**src/rtl/pipelined_ripple_adder.sv**
```systemverilog
`default_nettype none
// ============================================================================
// Module   : pipelined_ripple_adder
// Brief    : WIDTH-bit adder cut into STAGES ripple-carry slices with the
//            carry registered between slices; valid/ready with global stall.
//            Optional signed-overflow output enabled by PIPE_ADD_OVF_EN.
// Revision : 1.0 - initial release
// ============================================================================
module pipelined_ripple_adder #(
    parameter int WIDTH  = 8,
    parameter int STAGES = 4
) (
    input  logic             clk,
    input  logic             rst_n,
    input  logic             in_valid,
    output logic             in_ready,
    input  logic [WIDTH-1:0] a,
    input  logic [WIDTH-1:0] b,
    input  logic             cin,
    output logic             out_valid,
    input  logic             out_ready,
    output logic [WIDTH-1:0] sum,
    output logic             cout
`ifdef PIPE_ADD_OVF_EN
    ,
    output logic             ovf
`endif
);

    localparam int CHUNK = WIDTH / STAGES;

    if ((STAGES < 1) || (STAGES > WIDTH) || ((WIDTH % STAGES) != 0)) begin : g_bad_cfg
        $error("pipelined_ripple_adder: WIDTH must be a multiple of STAGES, 1 <= STAGES <= WIDTH");
    end

    logic [WIDTH-1:0]  r_a   [STAGES];
    logic [WIDTH-1:0]  r_b   [STAGES];
    logic [WIDTH-1:0]  r_sum [STAGES];
    logic [STAGES-1:0] r_c;
    logic [STAGES-1:0] r_v;

    logic [WIDTH-1:0]  w_a_in   [STAGES];
    logic [WIDTH-1:0]  w_b_in   [STAGES];
    logic [WIDTH-1:0]  w_sum_in [STAGES];
    logic [WIDTH-1:0]  w_sum_nxt[STAGES];
    logic [STAGES-1:0] w_c_in;
    logic [STAGES-1:0] w_c_nxt;
    logic [STAGES-1:0] w_v_in;
    logic              w_advance;

    assign w_advance = !r_v[STAGES-1] || out_ready;
    assign in_ready  = w_advance;

    // Each slice is fed by the port inputs (slice 0) or by its predecessor's registers.
    for (genvar k = 0; k < STAGES; k++) begin : g_stage_in
        if (k == 0) begin : g_first
            assign w_a_in[k]   = a;
            assign w_b_in[k]   = b;
            assign w_sum_in[k] = '0;
            assign w_c_in[k]   = cin;
            assign w_v_in[k]   = in_valid;
        end else begin : g_next
            assign w_a_in[k]   = r_a[k-1];
            assign w_b_in[k]   = r_b[k-1];
            assign w_sum_in[k] = r_sum[k-1];
            assign w_c_in[k]   = r_c[k-1];
            assign w_v_in[k]   = r_v[k-1];
        end
    end

    always_comb begin
        logic v_carry;
        v_carry = 1'b0;
        for (int k = 0; k < STAGES; k++) begin
            w_sum_nxt[k] = w_sum_in[k];
            v_carry      = w_c_in[k];
            for (int j = 0; j < CHUNK; j++) begin
                w_sum_nxt[k][k*CHUNK+j] = w_a_in[k][k*CHUNK+j] ^ w_b_in[k][k*CHUNK+j] ^ v_carry;
                v_carry = (w_a_in[k][k*CHUNK+j] & w_b_in[k][k*CHUNK+j]) |
                          (v_carry & (w_a_in[k][k*CHUNK+j] ^ w_b_in[k][k*CHUNK+j]));
            end
            w_c_nxt[k] = v_carry;
        end
    end

    always_ff @(posedge clk or negedge rst_n) begin
        if (!rst_n) begin
            r_c <= '0;
            r_v <= '0;
            for (int k = 0; k < STAGES; k++) begin
                r_a[k]   <= '0;
                r_b[k]   <= '0;
                r_sum[k] <= '0;
            end
        end else if (w_advance) begin
            r_c <= w_c_nxt;
            r_v <= w_v_in;
            for (int k = 0; k < STAGES; k++) begin
                r_a[k]   <= w_a_in[k];
                r_b[k]   <= w_b_in[k];
                r_sum[k] <= w_sum_nxt[k];
            end
        end
    end

    assign sum       = r_sum[STAGES-1];
    assign cout      = r_c[STAGES-1];
    assign out_valid = r_v[STAGES-1];

`ifdef PIPE_ADD_OVF_EN
    logic r_ovf;
    logic w_ovf_nxt;

    // Carry into the MSB is recovered as a^b^sum at that bit.
    assign w_ovf_nxt = w_c_nxt[STAGES-1] ^
                       (w_a_in[STAGES-1][WIDTH-1] ^ w_b_in[STAGES-1][WIDTH-1] ^
                        w_sum_nxt[STAGES-1][WIDTH-1]);

    always_ff @(posedge clk or negedge rst_n) begin
        if (!rst_n) begin
            r_ovf <= 1'b0;
        end else if (w_advance) begin
            r_ovf <= w_ovf_nxt;
        end
    end

    assign ovf = r_ovf;
`endif

endmodule
`default_nettype wire

```
**config.mk**
```make
export PLATFORM = asap7
export DESIGN_NAME = pipelined_ripple_adder
export DESIGN_NICKNAME = d
export VERILOG_FILES = /design/src/rtl/pipelined_ripple_adder.sv
export SDC_FILE = /design/constraint.sdc
export NUM_CORES = 1
export LEC_CHECK = 0
export BUFFER_PORTS_ARGS = -buffer_cell BUFx2_ASAP7_75t_R
export CORE_MARGIN = 1
export CORE_UTILIZATION = 61
export CORNER = BC
export CTS_CLUSTER_DIAMETER = 40
export DETAILED_ROUTE_END_ITERATION = 7
export PLACE_DENSITY = 0.81
export SLEW_MARGIN = 20
export SYNTH_ARGS = -nofsm -noshare
export SYNTH_HDL_FRONTEND = slang
export SYNTH_SLANG_ARGS = --single-unit
```
**constraint.sdc**
```tcl
# times in ps, capacitances in fF
create_clock -name clk -period 240 [get_ports clk]
set_input_delay 60 -clock clk [delete_from_list [all_inputs] [get_ports clk]]
set_output_delay 60 -clock clk [all_outputs]
set_load 0.5 [all_outputs]
```
**asap7_excerpts/config.mk**
```make
# Excerpt of asap7/config.mk
# A value set with ?= is a default, which the design's own settings replace.
export DONT_USE_CELLS          = *x1p*_ASAP7* *xp*_ASAP7*
export DONT_USE_CELLS          += SDF* ICG*
export IO_PLACER_H             ?= M4
export IO_PLACER_V             ?= M5
export MIN_ROUTING_LAYER       ?= M2
export MIN_CLK_ROUTING_LAYER   ?= M4
export MAX_ROUTING_LAYER       ?= M7
```
**asap7_excerpts/tech.lef**
```lef
# Excerpt of asap7/lef/asap7_tech_1x_201209.lef
LAYER M1
  TYPE ROUTING ;
  DIRECTION VERTICAL ;
  PITCH 0.036 ;
  WIDTH 0.018 ;
END M1
LAYER M2
  TYPE ROUTING ;
  DIRECTION HORIZONTAL ;
  WIDTH 0.018 ;
  PITCH 0.045 0.036 ;
END M2
LAYER M3
  TYPE ROUTING ;
  DIRECTION VERTICAL ;
  PITCH 0.036 ;
  WIDTH 0.018 ;
END M3
LAYER M4
  TYPE ROUTING ;
  DIRECTION HORIZONTAL ;
  PITCH 0.048 ;
  WIDTH 0.024 ;
END M4
LAYER M5
  TYPE ROUTING ;
  DIRECTION VERTICAL ;
  PITCH 0.048 ;
  WIDTH 0.024 ;
END M5
LAYER M6
  TYPE ROUTING ;
  DIRECTION HORIZONTAL ;
  PITCH 0.064 ;
  WIDTH 0.032 ;
END M6
LAYER M7
  TYPE ROUTING ;
  DIRECTION VERTICAL ;
  PITCH 0.064 ;
  WIDTH 0.032 ;
  TYPE ROUTING ;
  DIRECTION VERTICAL ;
END M7
# Excerpt of asap7/lef/asap7sc7p5t_28_R_1x_220121a.lef
SITE asap7sc7p5t
  CLASS CORE ;
  SIZE 0.054 BY 0.270 ;
END asap7sc7p5t
```
**asap7_excerpts/setRC.tcl**
```tcl
# Excerpt of asap7/setRC.tcl
# kohm/um and fF/um, for estimates until the routed wires are extracted.
set_layer_rc -layer M2 -resistance 4.62311E-02 -capacitance 1.84542E-01
set_layer_rc -layer M3 -resistance 3.63251E-02 -capacitance 1.53955E-01
set_layer_rc -layer M4 -resistance 2.03083E-02 -capacitance 1.89434E-01
set_layer_rc -layer M5 -resistance 1.93005E-02 -capacitance 1.71593E-01
set_layer_rc -layer M6 -resistance 1.18619E-02 -capacitance 1.76146E-01
set_layer_rc -layer M7 -resistance 1.25311E-02 -capacitance 1.47030E-01
set_wire_rc -signal -resistance 3.23151E-02 -capacitance 1.73323E-01
set_wire_rc -clock -resistance 5.13971E-02 -capacitance 1.44549E-01
```
**asap7_excerpts/cells.lib**
```liberty
/* Excerpt of the cell library that the flow read, with its values unchanged. Cells: for some kinds
   of gate, the type with the most total area after synthesis of the first run. Some cells of the
   worst setup path after layout of the first run are included. Some of that path's arcs have their
   delay table, in full. Units and nominal conditions, the same in each file, are given once. Other
   cells, attributes and tables are omitted. */
/* asap7/lib/NLDM/asap7sc7p5t_AO_RVT_FF_nldm_211120.lib.gz */
library (asap7sc7p5t_AO_RVT_FF_nldm_211120) {
  delay_model : table_lookup;
  capacitive_load_unit (1,ff);
  leakage_power_unit : "1pW";
  time_unit : "1ps";
  voltage_unit : "1V";
  nom_temperature : 0;
  nom_voltage : 0.77;
  operating_conditions (PVT_0P77V_0C) {
    process : 1;
    temperature : 0;
    voltage : 0.77;
  }
  cell (AOI21x1_ASAP7_75t_R) {
    area : 0.11664;
    leakage_power () {
      value : 80.7926;
    }
    pin (Y) {
      direction : output;
      function : "(!A1 * !B) + (!A2 * !B)";
    }
    pin (A1) {
      direction : input;
      capacitance : 1.23979;
    }
    pin (A2) {
      direction : input;
      capacitance : 1.08977;
    }
    pin (B) {
      direction : input;
      capacitance : 1.24162;
    }
  }
}
/* asap7/lib/NLDM/asap7sc7p5t_INVBUF_RVT_FF_nldm_220122.lib.gz */
library (asap7sc7p5t_INVBUF_RVT_FF_nldm_211120) {
  lu_table_template (delay_template_7x7_x1) {
    variable_1 : input_net_transition;
    variable_2 : total_output_net_capacitance;
  }
  cell (BUFx2_ASAP7_75t_R) {
    area : 0.0729;
    pin (Y) {
      direction : output;
      function : "A";
      timing () {
        related_pin : "A";
        timing_sense : positive_unate;
        timing_type : combinational;
        cell_rise (delay_template_7x7_x1) {
          index_1 ("5, 10, 20, 40, 80, 160, 320");
          index_2 ("1.44, 2.88, 5.76, 11.52, 23.04, 46.08, 92.16");
          values ( \
            "12.833, 15.1458, 19.2469, 27.0069, 42.2618, 72.6543, 133.354", \
            "14.375, 16.6819, 20.7855, 28.5441, 43.7948, 74.1835, 134.892", \
            "17.1077, 19.4002, 23.4934, 31.2509, 46.5124, 76.8973, 137.61", \
            "20.8177, 23.184, 27.2907, 35.1222, 50.3904, 80.7705, 141.482", \
            "25.6039, 28.1015, 32.3042, 40.0777, 55.4388, 85.8452, 146.558", \
            "31.6728, 34.398, 38.8072, 46.5747, 61.8341, 92.0182, 152.527", \
            "38.4882, 41.6179, 46.4592, 54.3858, 69.8277, 100.137, 160.306" \
          );
        }
      }
    }
    pin (A) {
      direction : input;
      capacitance : 0.577042;
    }
  }
  cell (INVx1_ASAP7_75t_R) {
    area : 0.04374;
    leakage_power () {
      value : 32.6162;
    }
    pin (Y) {
      direction : output;
      function : "!A";
    }
    pin (A) {
      direction : input;
      capacitance : 0.683716;
    }
  }
  cell (INVx2_ASAP7_75t_R) {
    area : 0.05832;
    pin (Y) {
      direction : output;
      function : "!A";
      timing () {
        related_pin : "A";
        timing_sense : negative_unate;
        timing_type : combinational;
        cell_rise (delay_template_7x7_x1) {
          index_1 ("5, 10, 20, 40, 80, 160, 320");
          index_2 ("1.44, 2.88, 5.76, 11.52, 23.04, 46.08, 92.16");
          values ( \
            "4.89116, 6.83512, 10.7036, 18.2808, 33.4802, 63.7118, 124.294", \
            "6.27745, 8.52927, 12.3304, 19.9639, 35.1223, 65.3697, 125.889", \
            "8.25895, 11.2629, 15.8389, 23.4689, 38.5453, 68.7406, 129.233", \
            "10.978, 14.9511, 21.1601, 30.3434, 45.7047, 75.9444, 136.188", \
            "14.7425, 20.1642, 28.4331, 40.8575, 59.4439, 89.9515, 150.031", \
            "20.3441, 27.3995, 38.5863, 55.3843, 80.322, 117.479, 178.268", \
            "28.7247, 38.2065, 52.6754, 75.2637, 109.333, 159.068, 234.122" \
          );
        }
      }
    }
    pin (A) {
      direction : input;
      capacitance : 1.32045;
    }
  }
}
/* asap7/lib/NLDM/asap7sc7p5t_OA_RVT_FF_nldm_211120.lib.gz */
library (asap7sc7p5t_OA_RVT_FF_nldm_211120) {
  cell (OA21x2_ASAP7_75t_R) {
    area : 0.10206;
    leakage_power () {
      value : 118.393;
    }
    pin (Y) {
      direction : output;
      function : "(A1 * B) + (A2 * B)";
    }
    pin (A1) {
      direction : input;
      capacitance : 0.618357;
    }
    pin (A2) {
      direction : input;
      capacitance : 0.64849;
    }
    pin (B) {
      direction : input;
      capacitance : 0.636321;
    }
  }
}
/* asap7/lib/NLDM/asap7sc7p5t_SEQ_RVT_FF_nldm_220123.lib */
library (asap7sc7p5t_SEQ_RVT_FF_nldm_220123) {
  cell (DFFASRHQNx1_ASAP7_75t_R) {
    area : 0.37908;
    leakage_power () {
      value : 190.671;
    }
    pin (QN) {
      direction : output;
      function : "IQN";
    }
    pin (CLK) {
      direction : input;
      capacitance : 0.503152;
    }
    pin (D) {
      direction : input;
      capacitance : 0.623429;
    }
    pin (RESETN) {
      direction : input;
      capacitance : 0.802909;
    }
    pin (SETN) {
      direction : input;
      capacitance : 1.16446;
    }
    ff (IQN,IQNN) {
      clear : "!SETN";
      clocked_on : "CLK";
      next_state : "!D";
      preset : "!RESETN";
    }
  }
}
```
## After elaboration in Yosys (flattened, before gate mapping)

Index checks and enable logic that the tools add are counted.

| word-level totals | value |
|---|---|
| flip-flop bits (word level) | 76 |
| input port bits | 21 |
| output and inout bits | 11 |
| word-level logic and storage cells | 54 |

| operators by class | value |
|---|---|
| bitwise operators | 40 |
| reduce and logical (&&, ||, !) cells | 2 |

Operator list:

| kind | number |
|---|---|
| $and A1 B1 Y1 | 16 |
| $xor A1 B1 Y1 | 16 |
| $or A1 B1 Y1 | 8 |
| $logic_not A1 Y1 | 1 |
| $logic_or A1 B1 Y1 | 1 |

## Logic depth before layout (Yosys ltp)

Gate-level depths: netlist of the first run.

| depth | value |
|---|---|
| depth after elaboration | 5 |
| gate-level depth with buffers | 6 |
| mapped depth without buffers | 6 |

## Worst setup path after synthesis of the first run

Ideal clock, no wire load.

| timing | value |
|---|---|
| kind | input -> output |
| from | input out_ready |
| to | output in_ready |
| arrival | 109.0 ps |
| required time | 180.0 ps |
| path slack | 71.0 ps |
| stages | 4 |
| path buffers | 2 |
| cells stage by stage | BUFx6f NOR2x2 INVx2 BUFx4f |

| between the ends | value |
|---|---|
| cells in the longest elaborated chain, start to end | 1 |

Ends and longest elaborated chain:

| what | line | RTL |
|---|---|---|
| start: declaration | 21 | `input logic out_ready,` |
| $logic_or A1 B1 Y1 | 51 | `assign w_advance = !r_v[STAGES-1] \|\| out_ready;` |
| end: declaration | 16 | `output logic in_ready,` |

No other way between the ends.

## Worst setup path in the final report of the first run

| timing | value |
|---|---|
| from | register r_v[3] |
| to | output in_ready |

| between the ends | value |
|---|---|
| cells in the longest elaborated chain, start to end | 2 |

Ends and longest elaborated chain:

| what | line | RTL |
|---|---|---|
| start: declaration | 40 | `logic [STAGES-1:0] r_v;` |
| start signal: assignment | 97 | `r_v <= w_v_in;` |
| $logic_not A1 Y1 | 51 |  |
| $logic_or A1 B1 Y1 | 51 |  |

No other way between the ends.

## The excerpt's cells in the synthesized netlist of the first run

Cells by type:

| cell | number | area of all instances (um2) |
|---|---|---|
| DFFASRHQNx1 | 52 | 19.712 |
| OA21x2 | 51 | 5.205 |
| AOI21x1 | 18 | 2.100 |
| INVx1 | 38 | 1.662 |
| BUFx2 | 18 | 1.312 |
| INVx2 | 1 | 0.058 |
| types not in the excerpt (9) | 51 | 6.138 |
| all cells | 229 | 36.188 |

## Worst setup path after layout of the first run, arc by arc

Extracted parasitics: loads include the wires, and delays are computed at the effective capacitance, not at the whole load.

| launch | value |
|---|---|
| kind | register -> output |
| clock arrival at the launching flip-flop | 41.3 ps |

Arc by arc:

| cell | pins | edges | input wire delay (ps) | input slew (ps) | fanout | output load (fF) | arc delay (ps) |
|---|---|---|---|---|---|---|---|
| DFFASRHQNx1 | CLK -> QN | rise -> rise | 0.0 | 32.9 | 5 | 6.03 | 63.3 |
| NOR2x2 | A -> Y | rise -> fall | 0.6 | 46.3 | 2 | 2.16 | 16.0 |
| INVx2 | A -> Y | fall -> rise | 0.1 | 17.3 | 3 | 2.20 | 9.1 |
| BUFx2 | A -> Y | rise -> rise | 0.2 | 11.2 | 1 | 0.65 | 13.4 |

| at the end point | value |
|---|---|
| arrival | 144.0 ps |
| required time | 180.0 ps |
| path slack | 36.0 ps |

==> impl_metrics.toml, run 1 <==
[clock_tree]
cts_setup_buffers = 0
cts_resized = 0
cts.sink_count = 52
cts_hold_buf = 0
cts_tree = "built"
cts_inserted_buffers = 5
path_clk_slew_ps = 33
clockRootBuffer = "BUFx2"
clock_path_buffers = 2
clk_latency_ps = 42
htreeDepth = 2

[job]
max_cap_violations = 0

[logic_synthesis]
syn_inst = 229
synth_area_leaders = "DFFASRHQNx1 54%, OA21x2 14%, OAI21x1 6.4%, AOI21x1 5.8%, INVx1 4.6%"
synthTopCellsByCount = "52 x DFFASRHQNx1, 51 x OA21x2, 38 x INVx1"
synth_top_cell_by_area = "DFFASRHQNx1"
synth_warnings = 1
yosysMostFrequentCell = "DFFASRHQNx1"
yosys_register_bits = 52
yosysUniqueCellTypes = 15
seq_area_frac_synth_pct = 54.5
synthArstFlopShare_pct = 100
yosys.area.top_type_share_pct = 54.5
synth_area_per_cell_sq_um = 0.158
synth.cell_area_sq_um = 36.2
ys.flop_type = "DFFASRHQNx1"

[grt]
grtUsageTotal_pct = 7.53
grt_pass1_wl_um = 932
grt_pass1_vias = 1989
grt.overflow.total = 0
grt_max_degree = 32

[finish]
multiInputGateArea_sq_um = 12.6
fin_util_pct = 71.9
seq_area_sq_um = 19.7
nets = 329
stdcell_area_sq_um = 41.7
antennaDiodeCount = 0
syn2layout_area_growth_pct = 15.1
drive_gt1_share_pct = 32.9
fillers = 322

[critical_path]
worst-setup-path-type = "flip-flop to primary output"
critical_path.endpoint_type = "primary output"
start_kind = "flip-flop"
crit_family = "flip-flops"
crit_slowest_cell = "DFFASRHQNx1"
cpPeakStageDelay_ps = 63
cp.required_ps = 180
cp_cell_sequence = "NOR2x2 > INVx2 > BUFx2"
arrival_ps = 144
critPathMaxFanout = 5
crit_buf_inv = 2

[timing]
fmax_mhz = 4900
period_needed_ps = 204
fin_crit_sh_pct = 85.0
rsz0062_at_grt = "no"
slew_violations = 0
fin_tns_setup_ps = 0
worstMarginPinSlew_ps = 105
slew-limit-headroom_pct = 67.3
finClkSkew_ps = 3.55
setup_viol_count_final = 0
finalHoldViolCount = 0

[power_and_ir_drop]
netSwitchingFraction_pct = 36.0
p_clk_share_pct = 12.1
p_leak_nw = 17.2
powerDensity_nw_per_um2 = 33200
p_seq_share_pct = 44.6
intPower_uw = 884
pwr-share-comb_pct = 43.3
ir_worst_vdd_mv = 6.18
power.net_switching_uw = 498

[floorplan]
fp-row-count = 28
dieHeight_um = 9.70
die_w_um = 9.70
die_area_sq_um = 94.1
start_util_pct = 62.4
io_pins = 32
core_sq_um = 58.0

[run_status]
outcome = "complete, no violations"

[route]
drc = 0
routed_wl_um = 548
vias_per_cell = 6.16
ant_nets = 0
num_vias = 2198
drt-pass1-iter-count = 3
wl_per_cell_um = 1.54
drtIter0Drc = 95

[placed_design]
dp_hpwl_um = 379
portBuffers = 31
gp_routability_congestion = 0.519
placed_cell_area_sq_um = 40.9

[worst_hold_path]
hp-class = "primary input to async pin"
==> per-layer routing <==
| metal | vias to the layer above | global-route usage [%] | wire (um) |
|---|---|---|---|
| M2 | 1252 | 17.0 | 191 |
| M5 | 0 | 2.73 | 17 |
| M4 | 19 | 2.66 | 50 |
| M1 | 797 | - | - |
| M7 | - | 0 | 0 |
| M3 | 130 | 14.7 | 288 |
| M6 | 0 | 0 | 0 |
==> area by class of cell <==
type / instances / share of cell area [%]
Sequential cell: 52 / 47.3
Inverter: 39 / 4.13
Timing Repair Buffer: 38 / 7.04
Multi-Input combinational cell: 112 / 30.3
Tie cell: 52 / 5.46
Clock inverter: 1 / 0.175
Tap cell: 56 / 3.92
Clock buffer: 7 / 1.61
==> power groups by stage <==
stage          combinational (mW)  sequential (mW)  clock, mW
3_3_place_gp                0.591            0.625          0
2_1_floorplan               0.562            0.614          0
4_1_cts                     0.602            0.617      0.169
6_report                    0.598            0.616      0.168
5_1_grt                     0.630            0.623      0.177
3_5_place_dp                0.600            0.628          0
==> cell families (layout without fill, tap and decap cells) <==
group	count (synthesis)	after routing	synth area share [%]
AO/OA/AOI/OAI	102	102	29.8
buffers and inverters	64	85	10.5
flip-flops	52	52	54.5
adder cells (fa/ha/maj)	8	8	4.51
AND/OR/NAND/NOR	2	2	0.645
other	1	52	0.121
==> path summary, 6_finish.rpt <==
check	depth (start not counted)	slack, ps	start	endpoint
min in group clk	3	35	a[4]	r_a[28]
hold reg to reg	1	40	r_v[2]	r_v[3]
max in group asynchronous	2	144	rst_n	r_sum[18]
setup / recovery	3	36	r_v[3]	in_ready
setup reg to reg	6	73	r_b[14]	sum[7]
hold / removal	1	27	rst_n	r_sum[25]
==> registers in the layout, summed over array words and instances (netlist names) <==
signal / cells
r_b: 12
r_sum: 12
r_a: 12
r_c: 4
sum: 8
r_v: 4
==> worst register-to-register path: stages (launching register included) <==
cell and delay [ps]:
DFFASRHQNx1 44, INVx1 15, FAx1 18, INVx1 13, FAx1 39, OAI21x1 9, OA21x2 18
==> per-stage QoR <==
step	hold slack [ps]	total power [mW]	setup WS [ps]	cells
6_report	27.3	1.38	36.0	357
5_1_grt	28.6	1.43	29.2	357
4_1_cts	28.5	1.39	34.0	357
3_5_place_dp	39.4	1.23	60.9	349
3_3_place_gp	38.9	1.22	66.2	349
2_1_floorplan	37.8	1.18	71.0	280
==> cell usage in the layout, fill, tap and decap left out, drive strengths merged <==
cell type	Yosys	routed
AO21	13	13
AOI21	18	18
BUF	25	45
DFFASRHQN	52	52
FA	8	8
INV	39	40
NAND2	1	1
NOR2	1	1
OA21	51	51
OAI21	20	20
TIEHI	1	52
(Power assumes the default switching activity.)
==> run 2: changes to the inputs <==
--- a/constraint.sdc
+++ b/constraint.sdc
@@ -4,2 +4,2 @@
 set_output_delay 60 -clock clk [all_outputs]
-set_load 0.5 [all_outputs]
+set_load 1 [all_outputs]
==> impl_metrics.toml, run 2 (synthesized netlist as in run 1, its figures left out) <==
[route]
vias_per_cell = 5.97
drtIter0Drc = 61
drc = 0
wl_per_cell_um = 1.52
num_vias = 2124
ant_nets = 0
routed_wl_um = 540
drt-pass1-iter-count = 3

[timing]
fin_tns_setup_ps = 0
rsz0062_at_grt = "no"
finClkSkew_ps = 4.05
slew_violations = 0
worstMarginPinSlew_ps = 97.7
slew-limit-headroom_pct = 69.5
fin_crit_sh_pct = 85.0
setup_viol_count_final = 0
fmax_mhz = 4900
period_needed_ps = 204
finalHoldViolCount = 0

[clock_tree]
cts_setup_buffers = 0
htreeDepth = 2
cts_inserted_buffers = 5
clock_path_buffers = 2
cts.sink_count = 52
cts_tree = "built"
cts_resized = 0
path_clk_slew_ps = 32
cts_hold_buf = 0
clockRootBuffer = "BUFx2"
clk_latency_ps = 42

[placed_design]
gp_routability_congestion = 0.519
portBuffers = 31
dp_cells = 349
dp_hpwl_um = 374

[finish]
nets = 329
seq_area_sq_um = 19.7
drive_gt1_share_pct = 32.7
antennaDiodeCount = 0
multiInputGateArea_sq_um = 12.6
top_regs = "r_a (12), r_b (12), r_sum (12)"
syn2layout_area_growth_pct = 14.9
fillers = 311
mostFrequentLayoutCells = "52 x DFFASRHQNx1, 52 x TIEHIx1, 51 x OA21x2"
stdcell_count = 356

[grt]
grt.overflow.total = 0
grt_pass1_vias = 1998
grt_pass1_wl_um = 921
grtUsageTotal_pct = 7.45
grt_max_degree = 32

[critical_path]
cp.required_ps = 180
critical_path.endpoint_type = "primary output"
arrival_ps = 144
worst-setup-path-type = "flip-flop to primary output"
critPathMaxFanout = 5
start_kind = "flip-flop"

[run_status]
outcome = "complete, no violations"

[floorplan]
dieHeight_um = 9.70
die_area_sq_um = 94.1
start_util_pct = 62.4
die_w_um = 9.70
core_sq_um = 58.0
io_pins = 32
fp-row-count = 28

[worst_hold_path]
hp-class = "primary input to async pin"

[power_and_ir_drop]
ir_worst_vdd_mv = 6.28
powerDensity_nw_per_um2 = 33200
p_leak_nw = 17.1

[job]
max_cap_violations = 0
==> run 2: changes by cell type in the layout (fill, tap and decap cells not counted) <==
cell and delta:
INVx3 -1
==> run 2: stage by stage <==
step / worst slack [ps] / total power [mW] / area, sq um / hold slack [ps] / util, %
2_1_floorplan: 70.7 / 1.18 / 38.4 / 37.8 / -
3_3_place_gp: 66.1 / 1.22 / 40.9 / 38.9 / 70.6
3_5_place_dp: 60.3 / 1.23 / 40.9 / 39.4 / 70.6
4_1_cts: 34.6 / 1.38 / 41.6 / 29.8 / 71.7
5_1_grt: 31.0 / 1.43 / 41.6 / 28.4 / 71.7
6_report: 36.1 / 1.38 / 41.6 / 29.3 / 71.7
==> run 2: per-layer routing <==
metal	GRT usage, %	wire [um]	up-vias
M7	0	0	-
M6	0	0	0
M5	2.42	16	0
M4	2.70	47	20
M3	15.1	279	121
M2	16.3	196	1187
M1	-	-	796
==> run 2: critical path, stage by stage (launching register included) <==
cell         delay [ps]
DFFASRHQNx1          63
NOR2x2               16
INVx2                 9
BUFx2                14
==> run 2: final timing paths <==
path                       startpoint         to  slack [ps]  cells after the start
min in group clk             in_valid     r_v[0]          36                      3
setup / recovery               r_v[3]   in_ready          36                      3
hold reg to reg                r_v[2]     r_v[3]          39                      1
setup reg to reg              r_b[14]     sum[7]          74                      6
hold / removal                  rst_n  r_sum[24]          29                      1
max in group asynchronous       rst_n  r_sum[18]         146                      2
==> run 2: report_power, final <==
part	leakage, nW	switching [mW]	internal, mW	total [mW]
clock	0.489	0.0971	0.0621	0.159
combinational	10.3	0.313	0.291	0.604
sequential	6.28	0.0880	0.528	0.616
==> run 2: area by class of cell <==
cell class | count | area share (%)
multi-input cells | 112 | 30.4
repair buffers | 38 | 7.05
flip-flops and latches | 52 | 47.4
clock buffers | 7 | 1.61
tie cells | 52 | 5.47
inverters | 39 | 4.14
well taps | 56 | 3.93
==> run 3: changes to the inputs <==
ABC_AREA = 1   (was not set)
CORE_UTILIZATION = 59   (was 61)
PLACE_DENSITY = 0.78   (was 0.81)
clock period = 205 ps   (was 240 ps; I/O delays follow)
==> impl_metrics.toml, run 3 <==
[route]
m2_length_um = 190
m4_wirelength_um = 50
drtIter0Drc = 50
num_vias = 2365
ant_nets = 0
wl_per_cell_um = 1.26
routed_wl_um = 541
vias_per_cell = 5.50
route.m3.wl_um = 287
drc = 0
drt-pass1-iter-count = 2

[grt]
grt_pass1_wl_um = 1000
grt_pass1_vias = 2395
grt_max_degree = 52
grtUsageTotal_pct = 6.87
grt.overflow.total = 0

[logic_synthesis]
yosys.area.top_type_share_pct = 46.6
syn_inst = 297
yosysUniqueCellTypes = 14
synth_area_per_cell_sq_um = 0.142
synth_area_leaders = "DFFASRHQNx1 47%, OAI21x1 18%, NAND2x1 12%, INVx1 7.0%, NAND2x2 6.9%"
synth_top_cell_by_area = "DFFASRHQNx1"
synthTopCellsByCount = "68 x INVx1, 64 x OAI21x1, 57 x NAND2x1"
synth_warnings = 1
synthArstFlopShare_pct = 100
synth.cell_area_sq_um = 42.3
yosys_register_bits = 52
yosysMostFrequentCell = "INVx1"
seq_area_frac_synth_pct = 46.6
ys.flop_type = "DFFASRHQNx1"

[clock_tree]
clockRootBuffer = "BUFx2"
clk_latency_ps = 42
cts_tree = "built"
cts_hold_buf = 0
cts_setup_buffers = 0
htreeDepth = 2
cts_resized = 0
path_clk_slew_ps = 32
clock_path_buffers = 2
cts.sink_count = 52
cts_inserted_buffers = 5

[power_and_ir_drop]
ir_worst_vdd_mv = 7.79
powerDensity_nw_per_um2 = 38100
p_leak_nw = 20.8

[timing]
worstMarginPinSlew_ps = 97.6
whs_ps = 8.20
fin_tns_setup_ps = 0
rsz0062_at_grt = "no"
slew-limit-headroom_pct = 69.5
fmax_mhz = 5210
period_needed_ps = 192
setup_viol_count_final = 0
finClkSkew_ps = 3.94
slew_violations = 0
finalHoldViolCount = 0
final.setup.worst_slack_ps = 13.1
fin_crit_sh_pct = 93.6

[critical_path]
worst-setup-path-type = "flip-flop to primary output"
cp.required_ps = 154
start_kind = "flip-flop"
critical_path.endpoint_type = "primary output"
crit_start = "r_v[3]"
critPathMaxFanout = 4
rr_startpoint = "r_b[14]"
reg2reg_depth = 7
arrival_ps = 141

[run_status]
outcome = "complete, no violations"

[finish]
layout_commonest_cell = "INVx1"
syn2layout_area_growth_pct = 12.5
nets = 396
top_regs = "r_a (12), r_b (12), r_sum (12)"
mostFrequentLayoutCells = "68 x INVx1, 64 x OAI21x1, 57 x NAND2x1"
fin_util_pct = 67.5
stdcell_count = 430
seq_area_sq_um = 19.7
multiInputGateArea_sq_um = 17.1
drive_gt1_share_pct = 18.2
antennaDiodeCount = 0
fillers = 378

[floorplan]
start_util_pct = 60.0
die_area_sq_um = 110
die_w_um = 10.5
fp-row-count = 31
io_pins = 32
dieHeight_um = 10.5
core_sq_um = 70.5

[placed_design]
dp_slack_ps = 34.5
gp_routability_congestion = 0.519
portBuffers = 31
dp_hpwl_um = 382
dp_cells = 422

[worst_hold_path]
hp-class = "primary input to async pin"

[job]
max_cap_violations = 0
[run 3: cell count changes after synthesis, sizes merged]
cell   change
INV       +30
AOI21     -18
OAI21     +44
OA21      -51
AO21      -13
NAND2     +76
[run 3: worst paths after layout]
kind                                  to  slack (ps)
worst min register to register    r_v[3]          39
worst max-delay path            in_ready          13
worst max register to register    sum[7]          35
min in group clk                 r_a[29]          15
worst min-delay path              sum[6]           8
max in group asynchronous         r_c[0]         141
[run 3: cell families after synthesis]
family | after synthesis | share of synthesized area [%]
AO/OA/AOI/OAI | 64 | 17.6
buffers and inverters | 94 | 12.8
AND/OR/NAND/NOR | 78 | 19.0
other | 1 | 0.103
flip-flops | 52 | 46.6
adder cells (fa/ha/maj) | 8 | 3.86
[run 3: power by group]
part / switching [mW] / internal (mW)
registers: 0.0693 / 0.608
logic: 0.627 / 0.326
clock network: 0.114 / 0.0676
[run 3: area by class of cell]
type	count	area share, %
Sequential cell	52	41.4
Tie cell	52	4.78
Tap cell	62	3.80
Clock buffer	8	1.44
Inverter	69	6.37
Multi-Input combinational cell	150	36.0
Timing Repair Buffer	37	6.22
[run 3: through the flow]
step	total power [mW]	area, sq um
2_1_floorplan	1.59	44.5
3_5_place_dp	1.65	46.9
4_1_cts	1.82	47.6
5_1_grt	1.89	47.6
3_3_place_gp	1.63	46.9
6_report	1.81	47.6
[run 3: metal layers]
metal  vias up  GRT usage, %  part of all wire (%)
M2        1317          14.4                    35
M4          17          2.72                   9.2
M5           0          1.72                   2.2
M1         931             -                     -
M6           0             0                     0
M7           -             0                     0
M3         100          14.7                    53
[run 3: critical path: stages (launching register included)]
cell and delay, ps:
DFFASRHQNx1 60, NOR2x2 17, INVx2 8, BUFx2 14
